===== src/rtl/nbit_mosi_spi_sequencer_pkg.sv =====
// Shared types and helpers for the multi-byte MOSI sequencer and its byte selector.
package nbit_mosi_spi_sequencer_pkg;

  typedef enum logic [2:0] {
    ST_IDLE    = 3'd0,
    ST_LOAD    = 3'd1,
    ST_WAIT_TX = 3'd2,
    ST_GAP     = 3'd3,
    ST_DONE    = 3'd4
  } seq_state_t;

  localparam int ORDER_LSB_FIRST = 0;
  localparam int ORDER_MSB_FIRST = 1;

  // Maps logical byte index to its physical slot inside the packed data word.
  function automatic int byte_slot(input int idx, input int depth, input int order);
    return (order == ORDER_MSB_FIRST) ? depth - 1 - idx : idx;
  endfunction

endpackage


===== src/rtl/nbit_mosi_spi_sequencer_byte_mux.sv =====
// Combinational byte + D/C selector over a packed multi-byte word, honouring byte order.
module nbit_mosi_spi_sequencer_byte_mux
  import nbit_mosi_spi_sequencer_pkg::*;
#(
  parameter int WIDTH      = 8,
  parameter int DEPTH      = 8,
  parameter int BYTE_ORDER = ORDER_LSB_FIRST,
  parameter int IDX_W      = 4
) (
  input  logic [WIDTH*DEPTH-1:0] data,
  input  logic [DEPTH-1:0]       dc,
  input  logic [IDX_W-1:0]       idx,
  output logic [WIDTH-1:0]       byte_sel,
  output logic                   dc_sel
);

  // Out-of-range indices yield zero rather than wrapping.
  always_comb begin
    byte_sel = '0;
    dc_sel   = 1'b0;
    for (int k = 0; k < DEPTH; k++) begin
      if (idx == IDX_W'(k)) begin
        byte_sel = data[byte_slot(k, DEPTH, BYTE_ORDER)*WIDTH +: WIDTH];
        dc_sel   = dc[k];
      end
    end
  end

endmodule


===== src/rtl/nbit_mosi_spi_sequencer.sv =====
// Multi-byte MOSI sequencer: shadows a packed transfer and feeds it byte by byte to the
// SPI byte transmitter with optional inter-byte gap, abort and completion status.
module nbit_mosi_spi_sequencer
  import nbit_mosi_spi_sequencer_pkg::*;
#(
  parameter int WIDTH      = 8,
  parameter int DEPTH      = 8,
  parameter int GAP_W      = 4,
  parameter int BYTE_ORDER = ORDER_LSB_FIRST,
  localparam int CNT_W     = $clog2(DEPTH + 1)
) (
  input  logic                   i_SCK,
  input  logic                   i_RST,
  input  logic                   i_START,
  input  logic                   i_ABORT,
  input  logic [WIDTH*DEPTH-1:0] i_DATA,
  input  logic [DEPTH-1:0]       i_DC,
  input  logic [CNT_W-1:0]       i_N_transmit,
  input  logic [GAP_W-1:0]       i_GAP,
  input  logic                   i_TX_DONE,
  output logic [WIDTH-1:0]       o_DATA,
  output logic                   o_START,
  output logic                   o_DC,
  output logic                   o_MOSI_FINAL_BYTE,
  output logic                   o_BUSY,
  output logic                   o_DONE,
  output logic [CNT_W-1:0]       o_COUNT
);

  seq_state_t             state;
  logic [WIDTH*DEPTH-1:0] data_sh;
  logic [DEPTH-1:0]       dc_sh;
  logic [CNT_W-1:0]       n_sh;
  logic [CNT_W-1:0]       idx;
  logic [GAP_W-1:0]       gap_sh;
  logic [GAP_W-1:0]       gap_cnt;

  logic [CNT_W-1:0]       n_req;
  logic [CNT_W-1:0]       mux_idx;
  logic [CNT_W-1:0]       last_idx;
  logic [WIDTH*DEPTH-1:0] mux_data;
  logic [DEPTH-1:0]       mux_dc;
  logic                   mux_final;
  logic [WIDTH-1:0]       byte_sel;
  logic                   dc_sel;

  // The mux looks at the byte that will be loaded on the next edge, so the registered
  // outputs are valid in the same cycle o_START is high (live inputs when accepting).
  always_comb begin
    n_req    = (i_N_transmit > CNT_W'(DEPTH)) ? CNT_W'(DEPTH) : i_N_transmit;
    mux_data = (state == ST_IDLE) ? i_DATA : data_sh;
    mux_dc   = (state == ST_IDLE) ? i_DC : dc_sh;
    case (state)
      ST_IDLE:    mux_idx = '0;
      ST_WAIT_TX: mux_idx = idx + CNT_W'(1);
      default:    mux_idx = idx;
    endcase
    last_idx  = ((state == ST_IDLE) ? n_req : n_sh) - CNT_W'(1);
    mux_final = (mux_idx == last_idx);
  end

  nbit_mosi_spi_sequencer_byte_mux #(
    .WIDTH     (WIDTH),
    .DEPTH     (DEPTH),
    .BYTE_ORDER(BYTE_ORDER),
    .IDX_W     (CNT_W)
  ) u_byte_mux (
    .data    (mux_data),
    .dc      (mux_dc),
    .idx     (mux_idx),
    .byte_sel(byte_sel),
    .dc_sel  (dc_sel)
  );

  always_ff @(posedge i_SCK or posedge i_RST) begin
    if (i_RST) begin
      state             <= ST_IDLE;
      data_sh           <= '0;
      dc_sh             <= '0;
      n_sh              <= '0;
      idx               <= '0;
      gap_sh            <= '0;
      gap_cnt           <= '0;
      o_DATA            <= '0;
      o_START           <= 1'b0;
      o_DC              <= 1'b0;
      o_MOSI_FINAL_BYTE <= 1'b0;
      o_BUSY            <= 1'b0;
      o_DONE            <= 1'b0;
      o_COUNT           <= '0;
    end else begin
      o_START <= 1'b0;
      o_DONE  <= 1'b0;
      case (state)
        ST_IDLE: begin
          if (i_START && (n_req != '0)) begin
            data_sh           <= i_DATA;
            dc_sh             <= i_DC;
            n_sh              <= n_req;
            gap_sh            <= i_GAP;
            idx               <= '0;
            o_COUNT           <= '0;
            o_BUSY            <= 1'b1;
            o_START           <= 1'b1;
            o_DATA            <= byte_sel;
            o_DC              <= dc_sel;
            o_MOSI_FINAL_BYTE <= mux_final;
            state             <= ST_LOAD;
          end
        end
        ST_LOAD: begin
          if (i_ABORT) begin
            o_BUSY            <= 1'b0;
            o_MOSI_FINAL_BYTE <= 1'b0;
            state             <= ST_IDLE;
          end else begin
            state <= ST_WAIT_TX;
          end
        end
        ST_WAIT_TX: begin
          // Abort wins over a coincident completion: the byte is not counted.
          if (i_ABORT) begin
            o_BUSY            <= 1'b0;
            o_MOSI_FINAL_BYTE <= 1'b0;
            state             <= ST_IDLE;
          end else if (i_TX_DONE) begin
            o_COUNT <= o_COUNT + CNT_W'(1);
            if (idx == n_sh - CNT_W'(1)) begin
              o_DONE            <= 1'b1;
              o_BUSY            <= 1'b0;
              o_MOSI_FINAL_BYTE <= 1'b0;
              state             <= ST_DONE;
            end else begin
              idx <= idx + CNT_W'(1);
              if (gap_sh == '0) begin
                o_START           <= 1'b1;
                o_DATA            <= byte_sel;
                o_DC              <= dc_sel;
                o_MOSI_FINAL_BYTE <= mux_final;
                state             <= ST_LOAD;
              end else begin
                gap_cnt <= gap_sh;
                state   <= ST_GAP;
              end
            end
          end
        end
        ST_GAP: begin
          if (i_ABORT) begin
            o_BUSY            <= 1'b0;
            o_MOSI_FINAL_BYTE <= 1'b0;
            state             <= ST_IDLE;
          end else if (gap_cnt == GAP_W'(1)) begin
            o_START           <= 1'b1;
            o_DATA            <= byte_sel;
            o_DC              <= dc_sel;
            o_MOSI_FINAL_BYTE <= mux_final;
            state             <= ST_LOAD;
          end else begin
            gap_cnt <= gap_cnt - GAP_W'(1);
          end
        end
        ST_DONE: state <= ST_IDLE;
        default: state <= ST_IDLE;
      endcase
    end
  end

endmodule

===== config.mk =====
export PLATFORM = ihp-sg13g2
export DESIGN_NAME = nbit_mosi_spi_sequencer
export DESIGN_NICKNAME = d
export VERILOG_FILES = /design/src/rtl/nbit_mosi_spi_sequencer_pkg.sv /design/src/rtl/nbit_mosi_spi_sequencer_byte_mux.sv /design/src/rtl/nbit_mosi_spi_sequencer.sv
export SDC_FILE = /design/constraint.sdc
export NUM_CORES = 1
export LEC_CHECK = 0
export ABC_AREA = 0
export ABC_CLOCK_PERIOD_IN_PS = 2700
export BUFFER_PORTS_ARGS = -buffer_cell sg13g2_buf_2
export CAP_MARGIN = 0
export CORE_ASPECT_RATIO = 1.4
export CORE_MARGIN = 30
export CORE_UTILIZATION = 30
export DETAILED_ROUTE_END_ITERATION = 8
export PLACE_DENSITY_LB_ADDON = 0.3
export SLEW_MARGIN = 20
export SYNTH_ARGS = -nofsm -noshare
export SYNTH_HDL_FRONTEND = slang
export SYNTH_SLANG_ARGS = --single-unit
export TNS_END_PERCENT = 50

===== constraint.sdc =====
create_clock -name i_SCK -period 2.7 [get_ports i_SCK]
set_input_delay 0.135 -clock i_SCK [delete_from_list [all_inputs] [get_ports i_SCK]]
set_output_delay 0.135 -clock i_SCK [all_outputs]
set_load 0.02 [all_outputs]

==> results.toml, run 1 <==
[cells_and_area]
drive_gt1_share_pct = 18.0
antenna_cells = 0
nFillCells = 2170
final_nets = 793
areaGrowthSynthToFinish_pct = 19.3

[clock_tree]
htreeDepth = 4
clock_sinks = 108
cts_buffers = 17
cts-resized-gates = 0
cts.clk_slew.worst_paths_ns = 0.03
clk_latency_ns = 0.30
cts_root_buffer = "buf_8"
cts.path.max_buffers = 2
cts_tree = "built"
post-cts-setup-buffers = 0

[sta]
slew_viol_final = 0
whs_ns = 0.0259
rsz0062_at_grt = "false"
finalSetupViolCount = 0
period_needed_ns = 2.08
hold_violations = 0
slew-limit-headroom_pct = 77.8
drv_fanout = 1
fmax_mhz = 480
worst_pin_slew_ns = 0.557
tns_ns = 0
period_share_pct = 77.2
skew_ns = 0.00428

[routing]
avgViaCountPerCell = 6.65
firstDrtPassIters = 4
ant_nets = 0
drt-metal2-wl_um = 13500
num_vias = 4720
wl_metal4_um = 776
wire_per_inst_um = 36.1
routed_wirelength_um = 25700
drc = 0
drtIter0Drc = 335
routed-wl-metal3_um = 11400

[min_path]
worstHoldPathType = "input port to flip-flop"

[worst_setup_path]
path_class = "flip-flop to flip-flop"
worst-r2r-setup-slack_ns = 0.62
worstPathMaxFanout = 8
startpoint_type = "flip-flop"
slowest_stage = "a221oi_1"
slowest_delay_ns = 0.35
crit_chain = "buf_1 -> xor2_1 -> nor3_1 -> a221oi_1 -> or2_2 -> a21o_1 -> buf_1 -> mux2_1"
endpoint_kind = "flip-flop"
worstPathRequired_ns = 2.88
cp_common_cell = "buf_1"
cp.arrival_ns = 2.27

[power]
power.switching_w = 0.00178
intPower_w = 0.00507
pwr-share-comb_pct = 29.2
vdd_drop_max_mv = 5.31
sequentialPowerShare_pct = 51.0
clock_power_share_pct = 19.8
leakagePower_nw = 1460
power_density_mw_per_mm2 = 549
switching_share_pct = 26.0

[floorplan]
core_mm2 = 0.0345
initial_core_util_pct = 30.3
taps = 0
ios = 102
fp.dieW_um = 218
die_area_mm2 = 0.0612
fp.dieH_um = 281
row_count = 58

[logic_synthesis]
synth_area_leader_cell = "dfrbpq_1"
netlist_top_cells_area = "dfrbpq_1, mux2_1, o21ai_1"
syn_avg_cell_area_um2 = 19.2
synth_flop_cell = "dfrbpq_1"
yosysUniqueCellTypes = 35
yosysSeqAreaShare_pct = 50.6
synth_top_area_share_pct = 50.6
syn_area_mm2 = 0.0105
ys_ff_latch = 108
synth_cells = 544
synth_warnings = 1
syn_nets = 629

[run_status]
violations = "fanout limit"
status = "finished, violations left"

[global_route]
globalRouteOverflowTotal = 0
grt_pass1_vias = 4994
grt_first_pass_wirelength_um = 37600
track_usage_pct = 5.48
grt_max_degree = 17
antenna_found_initial = 0

[run]
maxCapViolations = 0

[place]
hpwl_um = 20400
port_buffers = 101
place.gp.congestion = 0.520
==> state kept, by name, summed over array words and instances (netlist names), 3 cells and up <==
| register | cells |
|---|---|
| data_sh | 64 |
| dc_sh | 8 |
| o_DATA | 8 |
| gap_cnt | 4 |
| gap_sh | 4 |
| idx | 4 |
| n_sh | 4 |
| o_COUNT | 4 |
| state | 3 |
==> cells by family (layout without fill, tap and decap cells) <==
family	after synthesis	count (layout)	share of synthesized area (%)
and+or+nand+nor	154	154	13.2
AOI/OAI and AO/OA	111	111	10.8
DFF	108	108	50.6
muxes	105	105	18.4
buffers and inverters	59	225	6.05
xor gates and xnor gates	7	7	0.971
==> worst paths after layout <==
kind                       startpoint          end  cells past startpoint
max in group asynchronous       i_RST  data_sh[55]                      5
max                            idx[1]    o_DATA[1]                      8
min in group asynchronous       i_RST  data_sh[48]                      2
min                        i_DATA[52]  data_sh[52]                      2
max reg2reg                    idx[1]    o_DATA[1]                      8
min reg2reg                  dc_sh[0]     dc_sh[0]                      2
==> power by group through the flow <==
stage	logic [W]	clock network, W	registers [W]
after floorplan	0.00155	0	0.00344
after global routing	0.00220	0.00144	0.00355
after global placement	0.00193	0	0.00350
final	0.00200	0.00136	0.00349
after detailed placement	0.00198	0	0.00352
after CTS	0.00200	0.00138	0.00350
==> per-stage QoR <==
step / util [%] / worst slack, ns / power, W / instances / area (um2)
after floorplan: - / 0.502 / 0.00499 / 544 / 10500
after global placement: 32.6 / 0.694 / 0.00543 / 661 / 11300
after detailed placement: 32.6 / 0.601 / 0.00550 / 661 / 11300
after CTS: 35.3 / 0.601 / 0.00688 / 692 / 12200
after global routing: 36.2 / 0.438 / 0.00719 / 710 / 12500
final: 36.2 / 0.617 / 0.00685 / 710 / 12500
==> worst max-delay path: cells and delay by family (launching register included) <==
family	cells	cell delay (ns)
AOI/OAI and AO/OA	2	0.60
xor gates and xnor gates	1	0.18
buffers and inverters	2	0.43
DFF	1	0.26
muxes	1	0.20
and+or+nand+nor	2	0.30
==> cells in the final DEF (no fill, tap or decap), types with 9 or more instances in the layout <==
cell type and instances:
nand2b_1 14, a221oi_1 9, buf_16 16, dfrbpq_1 108, nand3_1 20, dlygate4sd3_1 28
o21ai_1 48, inv_1 22, a21oi_1 23, buf_2 101, nor3_1 14, nand4_1 10
buf_1 57, nand2_1 28, nor2_1 33, a22oi_1 23, mux2_1 104
==> routing by layer <==
metal,GRT usage (%),part of all wire (%)
Metal4,0.0490,3.0
Metal3,8.75,44
Metal5,0,0.023
Metal2,13.6,53
==> synth_stat cells, types with 11 or more instances <==
master,instances
a22oi_1,23
buf_2,11
o21ai_1,48
nor3_1,14
dfrbpq_1,108
buf_1,13
nand2_1,28
nand3_1,20
nor2_1,33
mux2_1,104
nand2b_1,14
a21oi_1,23
inv_1,18
==> area by class of cell <==
cell class                      instances  area (um2)  share of cell area [%]
Sequential cell                       108        5290                    42.4
Inverter                               18        98.0                   0.785
Clock inverter                          4        21.8                   0.174
Timing Repair Buffer                  186        1790                    14.3
Clock buffer                           17         749                    6.00
Multi-Input combinational cell        377        4540                    36.3
==> what timing repair did <==
item,4_1_cts,5_1_grt
hold buffers,10,18
endpoints found under the hold margin,10,18
endpoints found under the setup margin,0,0
No activity file was read; power rests on OpenSTA's default activity.
==> run 2, diff against run 1 <==
- ABC_AREA: 0 -> 1
- ABC_CLOCK_PERIOD_IN_PS: 2700 -> 1750
- clock period: 2.7 -> 1.75 ns (I/O delays scaled with it)
==> run 2 against run 1 <==
The flow still finishes with violations (fanout limit). First-iteration DRC count down 19%. Flip-flop and latch count unchanged. Cell count grew 34%. Utilization up 3.8 points. Clock power is 54% higher. Power up 60%. Non-clock buffer count rose by 70. Maximum frequency up 32%. Routed wire length grew 3.4%. Highest routed layer is now Metal4.
==> results.toml, run 2 <==
[run_status]
status = "finished, violations left"
violations = "fanout limit"

[sta]
post-route-worst-setup-slack_ns = 0.171
tns_ns = 0
rsz0062_at_grt = "false"
worst_pin_slew_ns = 0.327
slew_viol_final = 0
period_share_pct = 90.2
fmax_mhz = 633
slew-limit-headroom_pct = 87.0
skew_ns = 0.00785
drv_fanout = 1
hold_violations = 0
period_needed_ns = 1.58
finalSetupViolCount = 0

[global_route]
grt_first_pass_wirelength_um = 39600
grt_pass1_vias = 5515
globalRouteOverflowTotal = 0
track_usage_pct = 5.75
antenna_found_initial = 0
grt_max_degree = 17

[power]
power_density_mw_per_mm2 = 790
leakagePower_nw = 1390
vdd_drop_max_mv = 16.7

[routing]
avgViaCountPerCell = 5.72
drtIter0Drc = 273
drc = 0
wire_per_inst_um = 27.9
routed_wirelength_um = 26500
ant_nets = 0
firstDrtPassIters = 4
num_vias = 5444

[logic_synthesis]
syn_nets = 789
yosysSeqAreaShare_pct = 50.3
synth_cells = 704
synthSimpleGateAreaFrac_pct = 22.8
yosysUniqueCellTypes = 30
synth_commonest_cells = "nand2_1, dfrbpq_1, o21ai_1"
netlist_top_cells_area = "dfrbpq_1, nand2_1, o21ai_1"
syn_area_mm2 = 0.0105
synth_top_area_share_pct = 50.3
synth-compound-area-share_pct = 11.9
ys_ff_latch = 108
syn_avg_cell_area_um2 = 14.9
synth_flop_cell = "dfrbpq_1"
synth_mux_area_share_pct = 6.04
synth_xor_area_share_pct = 1.66
synth_warnings = 1
synth_comb_area_leader = "simple AND/OR/NAND/NOR gates"
yosysMostFrequentCell = "nand2_1"
synth_area_leader_cell = "dfrbpq_1"

[worst_setup_path]
startpoint_type = "flip-flop"
worst-r2r-setup-slack_ns = 0.17
path_class = "flip-flop to flip-flop"
crit_chain = "nor3_2 -> nand3_1 -> nand2_2 -> inv_2 -> nor2_2 -> buf_2 -> nand2_2 -> o21ai_1 -> nor2_1 -> nand2_2 -> nand2_2 -> nand2_2"
endpoint_kind = "flip-flop"
slowest_stage = "dfrbpq_1"
crit_family = "simple AND/OR/NAND/NOR gates"
worstPathRequired_ns = 1.93
cp_common_cell = "nand2_2"
cp.arrival_ns = 1.76
critPathBufInv = 2
slowest_delay_ns = 0.22
worstPathMaxFanout = 7

[cells_and_area]
seqCellArea_mm2 = 0.00529
reg_top3 = "data_sh (64), dc_sh (8), o_DATA (8)"
areaGrowthSynthToFinish_pct = 31.5
regMostFlops = "data_sh"
drive_gt1_share_pct = 17.2
antenna_cells = 0
nFillCells = 2172
final_util_pct = 39.9
final_nets = 1035
largest_reg_flops = 64
finalNonFillerCells = 952
final_common_cell = "nand2_1"
multi_input_area_mm2 = 0.00447
final_cell_mix = "nand2_1, dfrbpq_1, buf_2"

[place]
place.gp.congestion = 0.513
port_buffers = 101
hpwl_um = 21600
dp.cells = 847
dp_slack_ns = 0.0615

[floorplan]
initial_core_util_pct = 30.4
fp.dieW_um = 218
fp.dieH_um = 282
core_mm2 = 0.0346
taps = 0
row_count = 58
ios = 102
die_area_mm2 = 0.0615

[clock_tree]
cts.clk_slew.worst_paths_ns = 0.03
cts_tree = "built"
cts.path.max_buffers = 2
cts_root_buffer = "buf_8"
htreeDepth = 4
clock_sinks = 108
clk_latency_ns = 0.30
cts_buffers = 17

[min_path]
worstHoldPathType = "input port to async pin"

[run]
maxCapViolations = 0
==> run 2: worst register-to-register path, stage by stage, from the launching register on <==
cell and delay, ns:
dfrbpq_1 0.22, nor3_2 0.20, nand3_1 0.16, nand2_2 0.09, inv_2 0.06, nor2_2 0.15, buf_2 0.17, nand2_2 0.10
o21ai_1 0.15, nor2_1 0.07, nand2_2 0.04, nand2_2 0.05, nand2_2 0.03
==> run 2: per-layer routing <==
layer | vias up | routed length, um | track usage (%)
Metal5 | - | 0 | 0
Metal4 | 0 | 748 | 0
Metal3 | 103 | 10600 | 8.18
Metal2 | 2472 | 15200 | 15.6
Metal1 | 2869 | - | -
==> run 2: report_power, final <==
group	switching (W)	total, W	internal, W
Sequential	0.000412	0.00533	0.00492
Clock	0.000725	0.00210	0.00138
Combinational	0.00204	0.00349	0.00145
Total	0.00318	0.0109	0.00775
==> run 2: area by class of cell <==
type | count | area share [%]
clock buffers | 17 | 5.42
clock inverters | 4 | 0.157
inverters | 88 | 3.59
multi-input cells | 479 | 32.3
flip-flops and latches | 108 | 38.3
repair buffers | 256 | 20.3
==> run 2: stage by stage <==
stage / total power (W) / hold slack (ns) / area, um2
after detailed placement: 0.00875 / 0.257 / 11700
after floorplan: 0.00758 / 0.187 / 10500
after global placement: 0.00873 / 0.253 / 11700
final: 0.0109 / 0.0329 / 13800
after CTS: 0.0110 / 0.00689 / 13700
after global routing: 0.0116 / 0.000500 / 13800
==> run 2: worst paths after layout <==
check                                   end         from  depth (start not counted)
worst min-delay path            data_sh[49]        i_RST                          2
worst max register to register    o_DATA[4]     state[2]                         12
worst min register to register  data_sh[57]  data_sh[57]                          2
min in group i_SCK               o_COUNT[0]    i_TX_DONE                          3
worst max-delay path              o_DATA[4]     state[2]                         12
max in group asynchronous       data_sh[24]        i_RST                          5
==> run 2: kinds of logic after synthesis <==
kind of cell	Yosys count
compound gates	135
xor+xnor	12
buf+inv	117
flops	108
mux	35
simple gates	297
==> run 2: repair_timing <==
action | CTS | global route
hold buffers | 77 | 4
setup buffers | 0 | 3
gates resized for setup | 0 | 2
setup endpoints to repair | 0 | 18
endpoints found under the hold margin | 77 | 4
